### config.mk
export PLATFORM = ihp-sg13g2
export DESIGN_NAME = shrimp_writeback_flat
export DESIGN_NICKNAME = d
export VERILOG_FILES = /design/src/rtl/shrimp_writeback_if.sv /design/src/rtl/shrimp_writeback.sv /design/src/flat_wrapper.sv
export SDC_FILE = /design/constraint.sdc
export NUM_CORES = 1
export LEC_CHECK = 0
export ABC_AREA = 1
export BUFFER_PORTS_ARGS = -buffer_cell sg13g2_buf_2
export CORE_MARGIN = 25
export CORE_UTILIZATION = 45
export CTS_CLUSTER_DIAMETER = 150
export DETAILED_ROUTE_END_ITERATION = 7
export GPL_TIMING_DRIVEN = 0
export PLACE_DENSITY = 0.74
export SLEW_MARGIN = 20
export SYNTH_ARGS = -nofsm -noshare
export SYNTH_HDL_FRONTEND = slang
export SYNTH_SLANG_ARGS = --single-unit
### constraint.sdc
create_clock -name clock -period 3 [get_ports clock]
set_clock_uncertainty 0.2 [all_clocks]
set_input_delay 0 -clock clock [delete_from_list [all_inputs] [get_ports clock]]
set_output_delay 0 -clock clock [all_outputs]
set_load 0.05 [all_outputs]
### src/rtl/shrimp_writeback_if.sv
// shrimp_writeback_if: ALU, load, regfile-write and forwarding signals.
// slave is the arbiter side, master is the producer/consumer side.
interface shrimp_writeback_if #(
  parameter int DATA_W = 16,
  parameter int ADDR_W = 4
);

  logic              alu_valid;
  logic [ADDR_W-1:0] alu_addr;
  logic [DATA_W-1:0] alu_val;

  logic              mem_valid;
  logic [ADDR_W-1:0] mem_addr;
  logic [DATA_W-1:0] mem_val;
  logic              mem_ready;

  logic              reg_w_enable;
  logic [ADDR_W-1:0] reg_w_addr;
  logic [DATA_W-1:0] reg_w_val;
  logic              squash;

  logic [ADDR_W-1:0] rd_a_addr;
  logic [ADDR_W-1:0] rd_b_addr;
  logic              rd_a_fwd;
  logic              rd_b_fwd;
  logic [DATA_W-1:0] rd_a_fwd_val;
  logic [DATA_W-1:0] rd_b_fwd_val;
  logic              rd_a_pending;
  logic              rd_b_pending;

  modport slave (
    input  alu_valid,
    input  alu_addr,
    input  alu_val,
    input  mem_valid,
    input  mem_addr,
    input  mem_val,
    output mem_ready,
    output reg_w_enable,
    output reg_w_addr,
    output reg_w_val,
    output squash,
    input  rd_a_addr,
    input  rd_b_addr,
    output rd_a_fwd,
    output rd_b_fwd,
    output rd_a_fwd_val,
    output rd_b_fwd_val,
    output rd_a_pending,
    output rd_b_pending
  );

  modport master (
    output alu_valid,
    output alu_addr,
    output alu_val,
    output mem_valid,
    output mem_addr,
    output mem_val,
    input  mem_ready,
    input  reg_w_enable,
    input  reg_w_addr,
    input  reg_w_val,
    input  squash,
    output rd_a_addr,
    output rd_b_addr,
    input  rd_a_fwd,
    input  rd_b_fwd,
    input  rd_a_fwd_val,
    input  rd_b_fwd_val,
    input  rd_a_pending,
    input  rd_b_pending
  );

endinterface

### src/rtl/shrimp_writeback.sv
// shrimp_writeback: ALU/load regfile write arbiter with 2-entry load FIFO.
// Define SHRIMP_WB_FORWARD_EN to enable read forwarding/pending outputs.
module shrimp_writeback #(
  parameter int DATA_W = 16,
  parameter int ADDR_W = 4
) (
  input  logic              clock,
  input  logic              reset,
  shrimp_writeback_if.slave bus
);

  logic [1:0]        ent_valid_q;
  logic [1:0]        ent_valid_d;
  logic [ADDR_W-1:0] ent_addr_q [2];
  logic [ADDR_W-1:0] ent_addr_d [2];
  logic [DATA_W-1:0] ent_val_q  [2];
  logic [DATA_W-1:0] ent_val_d  [2];

  logic              head_q;
  logic              head_d;
  logic              tail_q;
  logic              tail_d;
  logic [1:0]        count_q;
  logic [1:0]        count_d;

  logic              w_en_q;
  logic              w_en_d;
  logic [ADDR_W-1:0] w_addr_q;
  logic [ADDR_W-1:0] w_addr_d;
  logic [DATA_W-1:0] w_val_q;
  logic [DATA_W-1:0] w_val_d;
  logic              squash_q;
  logic              squash_d;

  logic              mem_ready;
  logic              accept;
  logic              discard;
  logic              push;
  logic              pop;
  logic              bypass;
  logic [1:0]        hit;

  assign mem_ready = !reset && (count_q < 2'd2);

  always_comb begin
    accept  = bus.mem_valid && mem_ready;
    discard = accept && bus.alu_valid
              && (bus.mem_addr == bus.alu_addr);
    for (int i = 0; i < 2; i++) begin
      hit[i] = bus.alu_valid && ent_valid_q[i]
               && (ent_addr_q[i] == bus.alu_addr);
    end
    pop    = !bus.alu_valid && (count_q != 2'd0);
    bypass = !bus.alu_valid && (count_q == 2'd0) && accept;
    push   = accept && !discard
             && (bus.alu_valid || (count_q != 2'd0));
  end

  always_comb begin
    ent_valid_d = ent_valid_q & ~hit;
    ent_addr_d  = ent_addr_q;
    ent_val_d   = ent_val_q;
    head_d      = head_q;
    tail_d      = tail_q;
    count_d     = count_q;
    w_en_d      = 1'b0;
    w_addr_d    = w_addr_q;
    w_val_d     = w_val_q;
    squash_d    = discard || (|hit);

    unique case (1'b1)
      bus.alu_valid: begin
        w_en_d   = 1'b1;
        w_addr_d = bus.alu_addr;
        w_val_d  = bus.alu_val;
      end
      pop: begin
        // A squashed head still costs its slot but produces no write.
        w_en_d              = ent_valid_q[head_q];
        w_addr_d            = ent_addr_q[head_q];
        w_val_d             = ent_val_q[head_q];
        ent_valid_d[head_q] = 1'b0;
        head_d              = ~head_q;
      end
      bypass: begin
        w_en_d   = 1'b1;
        w_addr_d = bus.mem_addr;
        w_val_d  = bus.mem_val;
      end
      default: begin
        w_en_d = 1'b0;
      end
    endcase

    if (push) begin
      ent_valid_d[tail_q] = 1'b1;
      ent_addr_d[tail_q]  = bus.mem_addr;
      ent_val_d[tail_q]   = bus.mem_val;
      tail_d              = ~tail_q;
    end

    if (push && !pop) begin
      count_d = count_q + 2'd1;
    end else if (pop && !push) begin
      count_d = count_q - 2'd1;
    end
  end

  always_ff @(posedge clock) begin
    if (reset) begin
      ent_valid_q <= '0;
      ent_addr_q  <= '{default: '0};
      ent_val_q   <= '{default: '0};
      head_q      <= 1'b0;
      tail_q      <= 1'b0;
      count_q     <= 2'd0;
      w_en_q      <= 1'b0;
      w_addr_q    <= '0;
      w_val_q     <= '0;
      squash_q    <= 1'b0;
    end else begin
      ent_valid_q <= ent_valid_d;
      ent_addr_q  <= ent_addr_d;
      ent_val_q   <= ent_val_d;
      head_q      <= head_d;
      tail_q      <= tail_d;
      count_q     <= count_d;
      w_en_q      <= w_en_d;
      w_addr_q    <= w_addr_d;
      w_val_q     <= w_val_d;
      squash_q    <= squash_d;
    end
  end

  // Gated so nothing commits on the reset edge itself.
  assign bus.mem_ready    = mem_ready;
  assign bus.reg_w_enable = w_en_q && !reset;
  assign bus.reg_w_addr   = reset ? '0 : w_addr_q;
  assign bus.reg_w_val    = reset ? '0 : w_val_q;
  assign bus.squash       = squash_q && !reset;

`ifdef SHRIMP_WB_FORWARD_EN
  logic pend_a;
  logic pend_b;

  always_comb begin
    pend_a = 1'b0;
    pend_b = 1'b0;
    for (int i = 0; i < 2; i++) begin
      if (ent_valid_q[i] && ent_addr_q[i] == bus.rd_a_addr)
        pend_a = 1'b1;
      if (ent_valid_q[i] && ent_addr_q[i] == bus.rd_b_addr)
        pend_b = 1'b1;
    end
  end

  assign bus.rd_a_fwd = bus.reg_w_enable
                        && (bus.reg_w_addr == bus.rd_a_addr);
  assign bus.rd_b_fwd = bus.reg_w_enable
                        && (bus.reg_w_addr == bus.rd_b_addr);
  assign bus.rd_a_fwd_val = bus.reg_w_val;
  assign bus.rd_b_fwd_val = bus.reg_w_val;
  assign bus.rd_a_pending = pend_a && !reset;
  assign bus.rd_b_pending = pend_b && !reset;
`else
  logic unused_rd;

  assign unused_rd        = ^{bus.rd_a_addr, bus.rd_b_addr};
  assign bus.rd_a_fwd     = 1'b0;
  assign bus.rd_b_fwd     = 1'b0;
  assign bus.rd_a_fwd_val = '0;
  assign bus.rd_b_fwd_val = '0;
  assign bus.rd_a_pending = 1'b0;
  assign bus.rd_b_pending = 1'b0;
`endif

endmodule

### src/flat_wrapper.sv
// flat-port wrapper written by rule: the top's interface ports become plain ports
module shrimp_writeback_flat 
#(
  parameter int DATA_W = 16,
  parameter int ADDR_W = 4
)
  (clock, reset, bus_alu_valid, bus_alu_addr, bus_alu_val, bus_mem_valid, bus_mem_addr, bus_mem_val, bus_mem_ready, bus_reg_w_enable, bus_reg_w_addr, bus_reg_w_val, bus_squash, bus_rd_a_addr, bus_rd_b_addr, bus_rd_a_fwd, bus_rd_b_fwd, bus_rd_a_fwd_val, bus_rd_b_fwd_val, bus_rd_a_pending, bus_rd_b_pending);
  shrimp_writeback_if #(.DATA_W(DATA_W), .ADDR_W(ADDR_W)) bus_i ();
  input  logic clock;
  input  logic reset;
  input wire logic [$bits(bus_i.alu_valid)-1:0] bus_alu_valid;
  input wire logic [$bits(bus_i.alu_addr)-1:0] bus_alu_addr;
  input wire logic [$bits(bus_i.alu_val)-1:0] bus_alu_val;
  input wire logic [$bits(bus_i.mem_valid)-1:0] bus_mem_valid;
  input wire logic [$bits(bus_i.mem_addr)-1:0] bus_mem_addr;
  input wire logic [$bits(bus_i.mem_val)-1:0] bus_mem_val;
  output wire logic [$bits(bus_i.mem_ready)-1:0] bus_mem_ready;
  output wire logic [$bits(bus_i.reg_w_enable)-1:0] bus_reg_w_enable;
  output wire logic [$bits(bus_i.reg_w_addr)-1:0] bus_reg_w_addr;
  output wire logic [$bits(bus_i.reg_w_val)-1:0] bus_reg_w_val;
  output wire logic [$bits(bus_i.squash)-1:0] bus_squash;
  input wire logic [$bits(bus_i.rd_a_addr)-1:0] bus_rd_a_addr;
  input wire logic [$bits(bus_i.rd_b_addr)-1:0] bus_rd_b_addr;
  output wire logic [$bits(bus_i.rd_a_fwd)-1:0] bus_rd_a_fwd;
  output wire logic [$bits(bus_i.rd_b_fwd)-1:0] bus_rd_b_fwd;
  output wire logic [$bits(bus_i.rd_a_fwd_val)-1:0] bus_rd_a_fwd_val;
  output wire logic [$bits(bus_i.rd_b_fwd_val)-1:0] bus_rd_b_fwd_val;
  output wire logic [$bits(bus_i.rd_a_pending)-1:0] bus_rd_a_pending;
  output wire logic [$bits(bus_i.rd_b_pending)-1:0] bus_rd_b_pending;
  assign bus_i.alu_valid = bus_alu_valid;
  assign bus_i.alu_addr = bus_alu_addr;
  assign bus_i.alu_val = bus_alu_val;
  assign bus_i.mem_valid = bus_mem_valid;
  assign bus_i.mem_addr = bus_mem_addr;
  assign bus_i.mem_val = bus_mem_val;
  assign bus_mem_ready = bus_i.mem_ready;
  assign bus_reg_w_enable = bus_i.reg_w_enable;
  assign bus_reg_w_addr = bus_i.reg_w_addr;
  assign bus_reg_w_val = bus_i.reg_w_val;
  assign bus_squash = bus_i.squash;
  assign bus_i.rd_a_addr = bus_rd_a_addr;
  assign bus_i.rd_b_addr = bus_rd_b_addr;
  assign bus_rd_a_fwd = bus_i.rd_a_fwd;
  assign bus_rd_b_fwd = bus_i.rd_b_fwd;
  assign bus_rd_a_fwd_val = bus_i.rd_a_fwd_val;
  assign bus_rd_b_fwd_val = bus_i.rd_b_fwd_val;
  assign bus_rd_a_pending = bus_i.rd_a_pending;
  assign bus_rd_b_pending = bus_i.rd_b_pending;
  shrimp_writeback #(.DATA_W(DATA_W), .ADDR_W(ADDR_W)) u_core (.clock(clock), .reset(reset), .bus(bus_i));
endmodule
# After elaboration in Yosys (flattened, before gate mapping)
# Index checks and enable logic that the tools add are counted.
# word_totals
register_bits	68
input_bits	52
out_inout_bits	59
wordCells	94
# classes
n_addsub	2
n_lt_le_gt_ge	8
eq_ne	3
n_mux	27
bitwise_logic	9
n_reduce_logical	33
# ops
op	n
$mux W16	5
$pmux W16 S3	1
$bwmux W32	1
$logic_and A1 B1 Y1	20
$mux W4	5
$demux W16 S1	1
$eq A4 B4 Y1	3
$pmux W4 S3	1
$bwmux W8	1
$mux W2	4
$logic_not A1 Y1	5
$and A2 B2 Y2	2
$demux W4 S1	1
$ge A2 B2 Y1 const B	2
$lt A1 B2 Y1 const B	2
$mux W1	4
$not A1 Y2	2
$not A2 Y2	2
$reduce_bool A2 Y1	2
$reduce_or A2 Y1	2
$reduce_bool A3 Y1	1
$add A2 B1 Y2 const B	1
$demux W1 S1	2
$ge A1 B1 Y1 const B	2
other kinds (8)	10

# Longest topological paths before layout
# Gate-level depths: netlist (run 1).
# depth
ltp_word	12
ltp_mapped	11
depth_no_buf	9

# Worst setup path after synthesis (run 1)
# Ideal clock, no wire load.
# synth_timing
kind	register -> register
start	register u_core.count_q[1]
end	register u_core.ent_addr_q[4] in the netlist's numbering
setup_ps	118
arrival_ps	1117
required_ps	2682
path_slack_ps	1565
path_stages_with_launch	11
path_cell_list	dfrbpq_1 nor2_2 nand2_2 nor2_2 nand3_1 nand4_1 buf_4 buf_16 nand2_2 nand2_2 nor2b_2
# synth_between
elab_chain_len	8
elab_cells_between_ends	10
classes_between	order compare (1); reduce/logical (9)
# synth_rtl
element	line	source
start: declaration	shrimp_writeback.sv:23	logic [1:0] count_q;
start signal: assignment	shrimp_writeback.sv:127	count_q <= count_d;
$lt A2 B2 Y1 (*)	shrimp_writeback.sv:43	assign mem_ready = !reset && (count_q < 2'd2);
$logic_and A1 B1 Y1 (*)	shrimp_writeback.sv:43	
named net bus_mem_ready	flat_wrapper.sv:17	output wire logic [$bits(bus_i.mem_ready)-1:0] bus_mem_ready;
$logic_and A1 B1 Y1 (*)	shrimp_writeback.sv:46	accept = bus.mem_valid && mem_ready;
$logic_and A1 B1 Y1	shrimp_writeback.sv:47	discard = accept && bus.alu_valid
$logic_and A1 B1 Y1	shrimp_writeback.sv:48	&& (bus.mem_addr == bus.alu_addr);
$logic_not A1 Y1	shrimp_writeback.sv:55	push = accept && !discard
$logic_and A1 B1 Y1 (*)	shrimp_writeback.sv:55	
$logic_and A1 B1 Y1 (*)	shrimp_writeback.sv:56	&& (bus.alu_valid || (count_q != 2'd0));
end signal: assignment	shrimp_writeback.sv:123	ent_addr_q <= ent_addr_d;
end: declaration	shrimp_writeback.sv:14	logic [ADDR_W-1:0] ent_addr_q [2];
# Mark *: on every way through the listed nets, which the timed path passes. The rest lies on a longest branch.
# A chain may end at the register's enable or synchronous reset.

# Worst setup path in the final report (run 1)
# layout_timing
start	register u_core.count_q[1]
end	register u_core.w_val_q[11]
# layout_between
elab_chain_len	5
elab_cells_between_ends	10
classes_between	order compare (1); mux (1); reduce/logical (8)
# layout_rtl
element	line	source
$lt A2 B2 Y1	shrimp_writeback.sv:43	
$logic_and A1 B1 Y1	shrimp_writeback.sv:43	
$logic_and A1 B1 Y1	shrimp_writeback.sv:46	
$logic_and A1 B1 Y1	shrimp_writeback.sv:54	bypass = !bus.alu_valid && (count_q == 2'd0) && accept;
$pmux W16 S3 / $reduce_bool A3 Y1 (equally long branches)	n/a	
end signal: assignment	shrimp_writeback.sv:130	w_val_q <= w_val_d;
end: declaration	shrimp_writeback.sv:30	logic [DATA_W-1:0] w_val_q;
# Parallel ways exist; a longest one is shown, timed or not.

==> results of run 1 <==
[report_power, final]
group	internal [mW]	switching (mW)
sequential	1.30	0.0158
combinational	0.180	0.247
clock	0.414	0.281
total	1.90	0.544
[final timing paths]
path | slack, ns | to | depth (start not counted)
worst max-delay path | 0.75 | u_core.w_val_q[11] | 10
worst min-delay path | 0.08 | u_core.w_val_q[5] | 4
worst min register to register | 0.13 | u_core.head_q | 2
worst max register to register | 0.75 | u_core.w_val_q[11] | 10
[registers in the layout (all words and copies together), names as in the netlist]
name,cells
u_core.count_q,2
u_core.ent_addr_q,8
u_core.head_q,1
u_core.w_val_q,16
u_core.w_addr_q,4
u_core.ent_val_q,32
u_core.w_en_q,1
u_core.squash_q,1
u_core.ent_valid_q,2
u_core.tail_q,1
[through the flow]
step	setup WS (ns)	total power [mW]	std cells	util, %
2_1_floorplan	1.56	1.59	645	-
3_3_place_gp	1.55	1.67	709	54.3
3_5_place_dp	1.17	1.69	739	55.6
4_1_cts	0.794	2.44	830	64.3
5_1_grt	0.614	2.53	830	64.3
6_report	0.745	2.44	830	64.3
[cell usage after synthesis, types with 2 or more instances]
| cell | instances | area (um^2) |
|---|---|---|
| inv_1 | 92 | 501 |
| nand3_1 | 25 | 227 |
| nand2_1 | 63 | 457 |
| nor2b_1 | 6 | 54.4 |
| nor3_1 | 3 | 27.2 |
| buf_2 | 8 | 72.6 |
| nand2_2 | 78 | 849 |
| buf_8 | 8 | 189 |
| buf_1 | 46 | 334 |
| nand4_1 | 4 | 43.5 |
| buf_16 | 5 | 227 |
| a221oi_1 | 22 | 319 |
| nor2_2 | 3 | 32.7 |
| nor2b_2 | 38 | 483 |
| buf_4 | 2 | 29.0 |
| nor2_1 | 12 | 87.1 |
| a22oi_1 | 44 | 477 |
| dfrbpq_1 | 68 | 3330 |
| a21oi_1 | 7 | 63.5 |
| o21ai_1 | 2 | 18.1 |
[final cells by class]
class | count | area (um^2) | area share (%)
Sequential cell | 68 | 3330 | 30.6
Timing Repair Buffer | 156 | 1810 | 16.6
Clock inverter | 12 | 65.3 | 0.599
Inverter | 93 | 508 | 4.66
Tie cell | 104 | 755 | 6.92
Multi-Input combinational cell | 311 | 3190 | 29.3
Clock buffer | 17 | 392 | 3.59
Buffer | 69 | 851 | 7.80
[critical path: cells and delay by family (launching register included)]
family / cells / cell delay [ns]
and+or+nand+nor: 1 / 0.10
DFF: 1 / 0.19
AOI/OAI and AO/OA: 3 / 0.32
buffers and inverters: 6 / 1.33
[cell families (layout without fill, tap and decap cells)]
kind of cell              after synthesis  after routing  synth area share (%)
xor gates and xnor gates                1              1                 0.184
AOI/OAI and AO/OA                      75             75                  11.1
and+or+nand+nor                       235            235                  29.1
buffers and inverters                 162            347                  17.2
other                                   2            104                 0.184
DFF                                    68             68                  42.2
[per-layer routing]
metal / GRT usage (%) / wire length, um / vias to the layer above
Metal1: - / - / 2209
Metal2: 20.2 / 10000 / 1815
Metal3: 13.5 / 9110 / 145
Metal4: 0.0670 / 866 / 4
Metal5: 0 / 20 / -
[what timing repair did]
item | in CTS | in global routing
hold buffers | 62 | 0
endpoints found under the setup margin | 0 | 0
endpoints found under the hold margin | 68 | 0
==> results by group, run 1 <==
STA
  – Period minus WS final: 2.25 ns
  – Final Cycle Share: 75.2%
  – Hold Fails Final Rpt: 0
  – Worst Tran Pin Value: 0.310 ns
  – WHS: 0.0794 ns
  – Slew Viols, Final: 0
  – RSZ-0062 raised after global routing: no
  – Slew headroom: 87.7%
  – Final TNS setup: 0 ns
  – Max frequency: 0.443 GHz
  – Pins over their fanout limit: 1
  – Endpoints failing setup: 0

Finish
  – Ant diodes: 0
  – Most common cell after layout, fill and taps aside: inv_1
  – Nets: 872
  – Area delta synth->final: 38.1%
  – Layout fillers: 876
  – Ratio of cells with drive above 1 in the final layout: 27.1%
  – Design area: 0.0109 mm^2
  – Commonest cells after routing, fill and taps aside: 104 x inv_1, 78 x nand2_2, 76 x buf_1

Placement
  – Post-DP HPWL: around 16 mm
  – Routability cong.: 0.521
  – # port buffers: 64
  – Placed Area: 0.00943 mm^2

Run status
  – Failing checks: max-fanout violations
  – Outcome: finished, violations left

Setup path
  – CP Cell Sequence: inv_1 -> a21oi_1 -> nand2b_1 -> inv_1 -> buf_1 -> buf_1 -> a22oi_1 -> dlygate4sd3_1 -> a22oi_1 -> dlygate4sd3_1
  – WP data arrival: between 2 and 2.5 ns
  – Kind of critical path: flop to flop
  – CP peak stage delay: 0.41 ns
  – CP required: 3.01 ns
  – Critical-path maximum fanout: 8
  – CP Launch Type: flop
  – Crit. End Element: flop
  – Crit path max-delay cell type: dlygate4sd3_1
  – Setup crit start: u_core.count_q[1]
  – Reg-to-reg critical path startpoint: u_core.count_q[1]

Floorplan
  – Initial Util: between 40% and 50%
  – Die Area: 0.0333 mm^2
  – Die X: 182 um
  – DIE HEIGHT: 182 um
  – Num tapcells: 0
  – Rows: 34
  – Core area: between 0.015 and 0.02 mm^2
  – IO Pins: 111

Detailed routing
  – DR vias: around 4200
  – Avg Vias per Cell: 5.03
  – Drt drc: 0
  – Initial drt markers: between 200 and 300
  – ANT nets after route: 0
  – WL final: between 20 and 25 mm
  – Wirelength per Cell: 24.1 um
  – TritonRoute pass-1 iters: 4

GRT
  – First-pass GRT wire length: 30.5 mm
  – Largest net degree at the start of global routing: 17
  – Grt ovf: 0
  – Initial antenna violation count: 0
  – Vias in the first global route: around 4400
  – Gr usage total: about 8.3%

Power
  – PD cells: 224 mW/mm^2
  – Leakage: roughly 460 nW
  – Peak supply drop: 6.25 mV

Yosys
  – Sequential area share after synthesis: 42.2%
  – Top_reg_cell synth: dfrbpq_1
  – Distinct cell type count after synthesis: 27
  – Post-Syn Instances: 543
  – Post-Synthesis Cell Area: 0.00789 mm^2
  – Ys Warns: 1
  – Synth Register Bits: 68
  – Average size of a mapped cell: 14.5 um^2

Clock tree
  – Setup bufs post-CTS: 0
  – CTS tree: done
  – Resize count post-CTS: 0
  – CTS clk-pin slew, worst paths: 0.03 ns
  – Number of H-tree levels: 4
  – Maximum clock path buffer count: 2
  – Num CTS Buffers: 17
  – Clock Sinks: 68
  – Clk Latency, worst-skew pair: 0.33 ns
  – Root Buffer: buf_4

Worst hold path
  – Hold Crit Class: input port to flop
  – Min-delay src: bus_alu_val[5]

Run
  – Max-cap viol count: 0
Power figures use the tool's default switching activity.
==> inputs of run 2 (changes only) <==
--- a/config.mk
+++ b/config.mk
@@ -12,7 +12,7 @@
 export CTS_CLUSTER_DIAMETER = 150
 export DETAILED_ROUTE_END_ITERATION = 7
 export GPL_TIMING_DRIVEN = 0
-export PLACE_DENSITY = 0.74
+export PLACE_DENSITY = 0.76
 export SLEW_MARGIN = 20
 export SYNTH_ARGS = -nofsm -noshare
 export SYNTH_HDL_FRONTEND = slang
==> constraint.sdc (replaced) <==
create_clock -name clock -period 1.85 [get_ports clock]
set_clock_uncertainty 0.2 [all_clocks]
set_input_delay 0 -clock clock [delete_from_list [all_inputs] [get_ports clock]]
set_output_delay 0 -clock clock [all_outputs]
set_load 0.05 [all_outputs]
==> results by group, run 2 (same netlist as run 1, synthesis figures left out) <==
STA
  – Final TNS setup: 0 ns
  – Final setup margin: 0.129 ns
  – RSZ-0062 raised after global routing: no
  – Final Cycle Share: between 90 and 100%
  – Pins over their fanout limit: 1
  – Endpoints failing setup: 0
  – Slew Viols, Final: 0
  – Worst Tran Pin Value: 0.318 ns
  – WHS: 0.0675 ns
  – Slew headroom: 87.3%
  – Max frequency: between 0.5 and 0.6 GHz
  – Period minus WS final: 1.72 ns
  – Hold Fails Final Rpt: 0

Clock tree
  – Clk Latency, worst-skew pair: 0.33 ns
  – Root Buffer: buf_4
  – CTS clk-pin slew, worst paths: 0.03 ns
  – Num CTS Buffers: 17
  – CTS tree: done
  – Maximum clock path buffer count: 2
  – Number of H-tree levels: 4
  – Clock Sinks: just under 70

Floorplan
  – Die X: 182 um
  – DIE HEIGHT: around 180 um
  – Core area: 0.0170 mm^2
  – Initial Util: 46.5%
  – IO Pins: approximately 110
  – Num tapcells: 0
  – Rows: 34
  – Die Area: 0.0333 mm^2

Finish
  – Ratio of cells with drive above 1 in the final layout: 27.8%
  – Nets: roughly 860
  – Top reg by flops: u_core.ent_val_q
  – Area delta synth->final: 36.3%
  – Non-filler cells, final: a little over 800
  – Most common cell after layout, fill and taps aside: inv_1
  – Commonest cells after routing, fill and taps aside: 104 x inv_1, 78 x nand2_2, 74 x buf_1, 74 x buf_2
  – Top Registers: u_core.ent_val_q: 32 flops, u_core.w_val_q: 16 flops, u_core.ent_addr_q: 8 flops
  – Max reg flops: 32
  – Layout fillers: 903
  – Core Util, Final: 63.4%
  – Design area: 0.0108 mm^2
  – Ant diodes: 0

Worst hold path
  – Hold Crit Class: input port to flop
  – Min-delay src: reset

Power
  – Leakage: 463 nW
  – PD cells: 364 mW/mm^2
  – Pwr Total: 3.91 mW
  – Peak supply drop: 8.84 mV

Detailed routing
  – Drt drc: 0
  – DR vias: 4216
  – Initial drt markers: 230
  – Avg Vias per Cell: 5.14
  – WL final: approximately 20 mm
  – TritonRoute pass-1 iters: 4
  – Wirelength per Cell: 24.8 um
  – ANT nets after route: 0

Setup path
  – Critical-path maximum fanout: 8
  – Reg-to-reg critical path startpoint: u_core.count_q[1]
  – CP peak stage delay: 0.40 ns
  – CP Cell Sequence: inv_1 -> nand3_1 -> buf_2 -> nor2_1 -> buf_2 -> buf_2 -> a22oi_1 -> dlygate4sd3_1 -> a22oi_1
  – Kind of critical path: flop to flop
  – Most Frequent Cell on Critical Path: buf_2
  – Crit path max-delay cell type: dlygate4sd3_1
  – CP top delay family: buffers and inverters
  – CP Launch Type: flop
  – CP required: 1.86 ns
  – Crit. End Element: flop
  – Buf/Inv on CP: 5
  – Setup crit start: u_core.count_q[1]
  – WP data arrival: 1.73 ns

GRT
  – Initial antenna violation count: 0
  – Gr usage total: approximately 8.3%
  – Vias in the first global route: approximately 4300
  – Largest net degree at the start of global routing: 17
  – Grt ovf: 0
  – First-pass GRT wire length: 30.7 mm

Placement
  – # port buffers: 64
  – Routability cong.: 0.526
  – Placed Area: 0.00943 mm^2
  – DP Cell Count: 739
  – Post-Place Setup Slack: 0.0229 ns
  – Post-DP HPWL: about 16 mm

Run status
  – Failing checks: max-fanout violations
  – Outcome: finished, violations left

Run
  – Max-cap viol count: 0
[run 2: area by class of cell]
class | instances | area (um^2) | share of cell area [%]
plain buffers | 69 | 851 | 7.91
clock buffers | 17 | 392 | 3.64
tie cells | 104 | 755 | 7.02
inverters | 93 | 508 | 4.72
flip-flops and latches | 68 | 3330 | 31.0
clock inverters | 12 | 65.3 | 0.607
repair buffers | 147 | 1670 | 15.5
multi-input cells | 311 | 3190 | 29.7
[run 2: power breakdown]
part | total, mW | switching [mW] | internal [mW]
Combinational | 0.661 | 0.402 | 0.259
Sequential | 2.14 | 0.0264 | 2.11
Clock | 1.11 | 0.440 | 0.671
[run 2: metal layers]
| layer | vias to the layer above | GRT usage (%) | wire length (um) |
|---|---|---|---|
| Metal5 | - | 0 | 48 |
| Metal4 | 9 | 0.737 | 1140 |
| Metal3 | 179 | 13.2 | 8970 |
| Metal2 | 1833 | 20.1 | 10200 |
| Metal1 | 2195 | - | - |
[run 2: worst register-to-register path, stage delays in order (launching register included)]
cell and delay [ns]:
dfrbpq_1 0.19, inv_1 0.06, nand3_1 0.08, buf_2 0.13, nor2_1 0.09, buf_2 0.12
buf_2 0.15, a22oi_1 0.09, dlygate4sd3_1 0.40, a22oi_1 0.08
[run 2: final timing paths]
path	end	slack [ns]	cells after the start
worst max-delay path	u_core.w_addr_q[2]	0.13	9
worst min register to register	u_core.w_val_q[5]	0.11	2
worst max register to register	u_core.w_addr_q[2]	0.13	9
worst min-delay path	u_core.count_q[1]	0.07	7
[run 2: what timing repair did]
| item | 4_1_cts | 5_1_grt |
|---|---|---|
| setup buffers | 0 | 1 |
| gates resized for setup | 0 | 2 |
| hold buffers | 52 | 0 |
| endpoints found under the setup margin | 0 | 37 |
| endpoints found under the hold margin | 68 | 0 |
==> inputs of run 3 (changes only) <==
--- a/config.mk
+++ b/config.mk
@@ -8,11 +8,12 @@
 export ABC_AREA = 1
 export BUFFER_PORTS_ARGS = -buffer_cell sg13g2_buf_2
 export CORE_MARGIN = 25
-export CORE_UTILIZATION = 45
+export CORE_UTILIZATION = 40
 export CTS_CLUSTER_DIAMETER = 150
+export CTS_CLUSTER_SIZE = 8
 export DETAILED_ROUTE_END_ITERATION = 7
 export GPL_TIMING_DRIVEN = 0
-export PLACE_DENSITY = 0.76
+export PLACE_DENSITY = 0.7
 export SLEW_MARGIN = 20
 export SYNTH_ARGS = -nofsm -noshare
 export SYNTH_HDL_FRONTEND = slang
==> results by group, run 3 (same netlist as run 1, synthesis figures left out) <==
Setup path
  – CP peak stage delay: 0.38 ns
  – WP data arrival: 1.71 ns
  – CP Cell Sequence: dlygate4sd3_1 -> buf_2 -> inv_1 -> nand3_1 -> buf_2 -> nor2_1 -> buf_2 -> buf_2 -> a22oi_1 -> a22oi_1 -> dlygate4sd3_1
  – Buf/Inv on CP: 7
  – Critical-path maximum fanout: 8
  – CP top delay family: buffers and inverters
  – Most Frequent Cell on Critical Path: buf_2
  – Crit path max-delay cell type: dlygate4sd3_1
  – CP Launch Type: input port
  – Crit. End Element: flop
  – Kind of critical path: input port to flop
  – CP required: 1.82 ns

Floorplan
  – Initial Util: between 40 and 50%
  – Core area: 0.0190 mm^2
  – Die X: 190 um
  – Die Area: 0.0363 mm^2
  – Rows: 36
  – Num tapcells: 0
  – IO Pins: 111
  – DIE HEIGHT: 190 um

Finish
  – Ratio of cells with drive above 1 in the final layout: 27.8%
  – Commonest cells after routing, fill and taps aside: 104 x inv_1, 78 x nand2_2, 75 x buf_1, 75 x buf_2
  – Top Registers: u_core.ent_val_q: 32 flops, u_core.w_val_q: 16 flops, u_core.ent_addr_q: 8 flops
  – Layout fillers: about 1000
  – Max reg flops: 32
  – Design area: 0.0111 mm^2
  – Non-filler cells, final: 819
  – Top reg by flops: u_core.ent_val_q
  – Most common cell after layout, fill and taps aside: inv_1
  – Register area: 0.00333 mm^2
  – Nets: 861
  – Core Util, Final: 58.2%
  – Area delta synth->final: 40.2%
  – Multi-input combinational cell area: about 0.0032 mm^2
  – Ant diodes: 0

Clock tree
  – CTS tree: done
  – Number of H-tree levels: 4
  – Maximum clock path buffer count: 2
  – CTS clk-pin slew, worst paths: 0.03 ns
  – Clk Latency, worst-skew pair: approximately 0.29 ns
  – Clock Sinks: 68
  – Root Buffer: buf_8
  – Num CTS Buffers: 17

STA
  – RSZ-0062 raised after global routing: no
  – Endpoints failing setup: 0
  – Hold Fails Final Rpt: 2
  – WHS: -0.0295 ns
  – Slew Viols, Final: 0
  – Period minus WS final: 1.73 ns
  – Worst Tran Pin Value: around 0.33 ns
  – Max frequency: roughly 0.58 GHz
  – Slew headroom: a little under 90%
  – Pins over their fanout limit: 1
  – Final Cycle Share: 93.7%

Power
  – Leakage: 581 nW
  – Peak supply drop: 4.01 mV
  – Clock Power Share: 39.7%
  – Sequential share of power: 46.0%
  – Cell-internal power: around 3.7 mW
  – Switching Share: 20.7%
  – PD cells: about 420 mW/mm^2
  – Comb power frac: between 10% and 20%
  – Psw: 0.965 mW

Run status
  – Failing checks: negative hold slack, max-fanout violations
  – Outcome: finished, violations left

GRT
  – First-pass GRT wire length: 30.5 mm
  – Gr usage total: roughly 7.6%
  – Largest net degree at the start of global routing: 17
  – Initial antenna violation count: 0
  – Vias in the first global route: 4288
  – Grt ovf: 0

Detailed routing
  – WL final: 20.3 mm
  – Drt drc: 0
  – ANT nets after route: 0
  – TritonRoute pass-1 iters: 4
  – DR vias: between 4000 and 5000
  – Initial drt markers: 220
  – Avg Vias per Cell: around 5
  – Wirelength per Cell: 24.8 um

Worst hold path
  – Hold Crit Class: input port to flop

Placement
  – Routability cong.: 0.524
  – Placed Area: 0.00943 mm^2
  – Post-DP HPWL: 15.7 mm
  – DP Cell Count: 739
  – # port buffers: between 60 and 70

Run
  – Max-cap viol count: 0
## run 3: cell types whose count changed in the layout (fill, tap and decap cells not counted)
cell,change
buf_1,+1
buf_16,+16
buf_2,+1
buf_4,-2
buf_8,-15
dlygate4sd2_1,+1
dlygate4sd3_1,-4
## run 3: area by class of cell
class,instances,share of cell area (%)
flip-flops and latches,68,30.1
multi-input cells,311,28.8
repair buffers,145,14.6
plain buffers,69,7.69
tie cells,104,6.82
clock buffers,17,6.77
inverters,93,4.59
clock inverters,12,0.590
## run 3: layer usage
metal / wire length [um] / GRT usage (%) / up-vias
Metal2: 11200 / 20.1 / 1807
Metal1: - / - / 2196
Metal4: 720 / 0.159 / 0
Metal5: 0 / 0 / -
Metal3: 8450 / 11.3 / 101
## run 3: worst paths after layout
path,startpoint,to,slack [ns],cells past startpoint
worst min-delay path,bus_alu_addr[2],u_core.squash_q,-0.03,6
worst max-delay path,bus_alu_valid,u_core.w_addr_q[2],0.12,11
worst min register to register,u_core.w_val_q[11],u_core.w_val_q[11],0.11,2
worst max register to register,u_core.count_q[1],u_core.ent_val_q[9],0.14,11
## run 3: worst min-delay path: stages
cell and delay, ns:
buf_2 0.09, nor2_1 0.07, nor3_1 0.05, nand4_1 0.06, and2_1 0.10, a21oi_1 0.06
## run 3: power by group through the flow
stage | Sequential [mW] | Clock, mW | Combinational (mW)
finish | 2.14 | 1.85 | 0.662
global route | 2.15 | 1.93 | 0.719
CTS | 2.14 | 1.88 | 0.653
detailed placement | 2.16 | 0 | 0.580
global placement | 2.16 | 0 | 0.550
floorplan | 2.15 | 0 | 0.422
## run 3: through the flow
step,worst slack (ns),power [mW],setup TNS (ns)
after global placement,0.402,2.71,0
after floorplan,0.415,2.57,0
final,0.116,4.65,0
after global routing,0.0248,4.80,0
after CTS,0.0336,4.68,0
after detailed placement,-0.00453,2.74,-0.0133
## run 3: repair_timing
item / in CTS / in global routing
gates resized for setup: 0 / 4
hold buffers: 51 / 0
setup endpoints to repair: 0 / 35
hold endpoints to repair: 68 / 0
setup buffers: 0 / 2
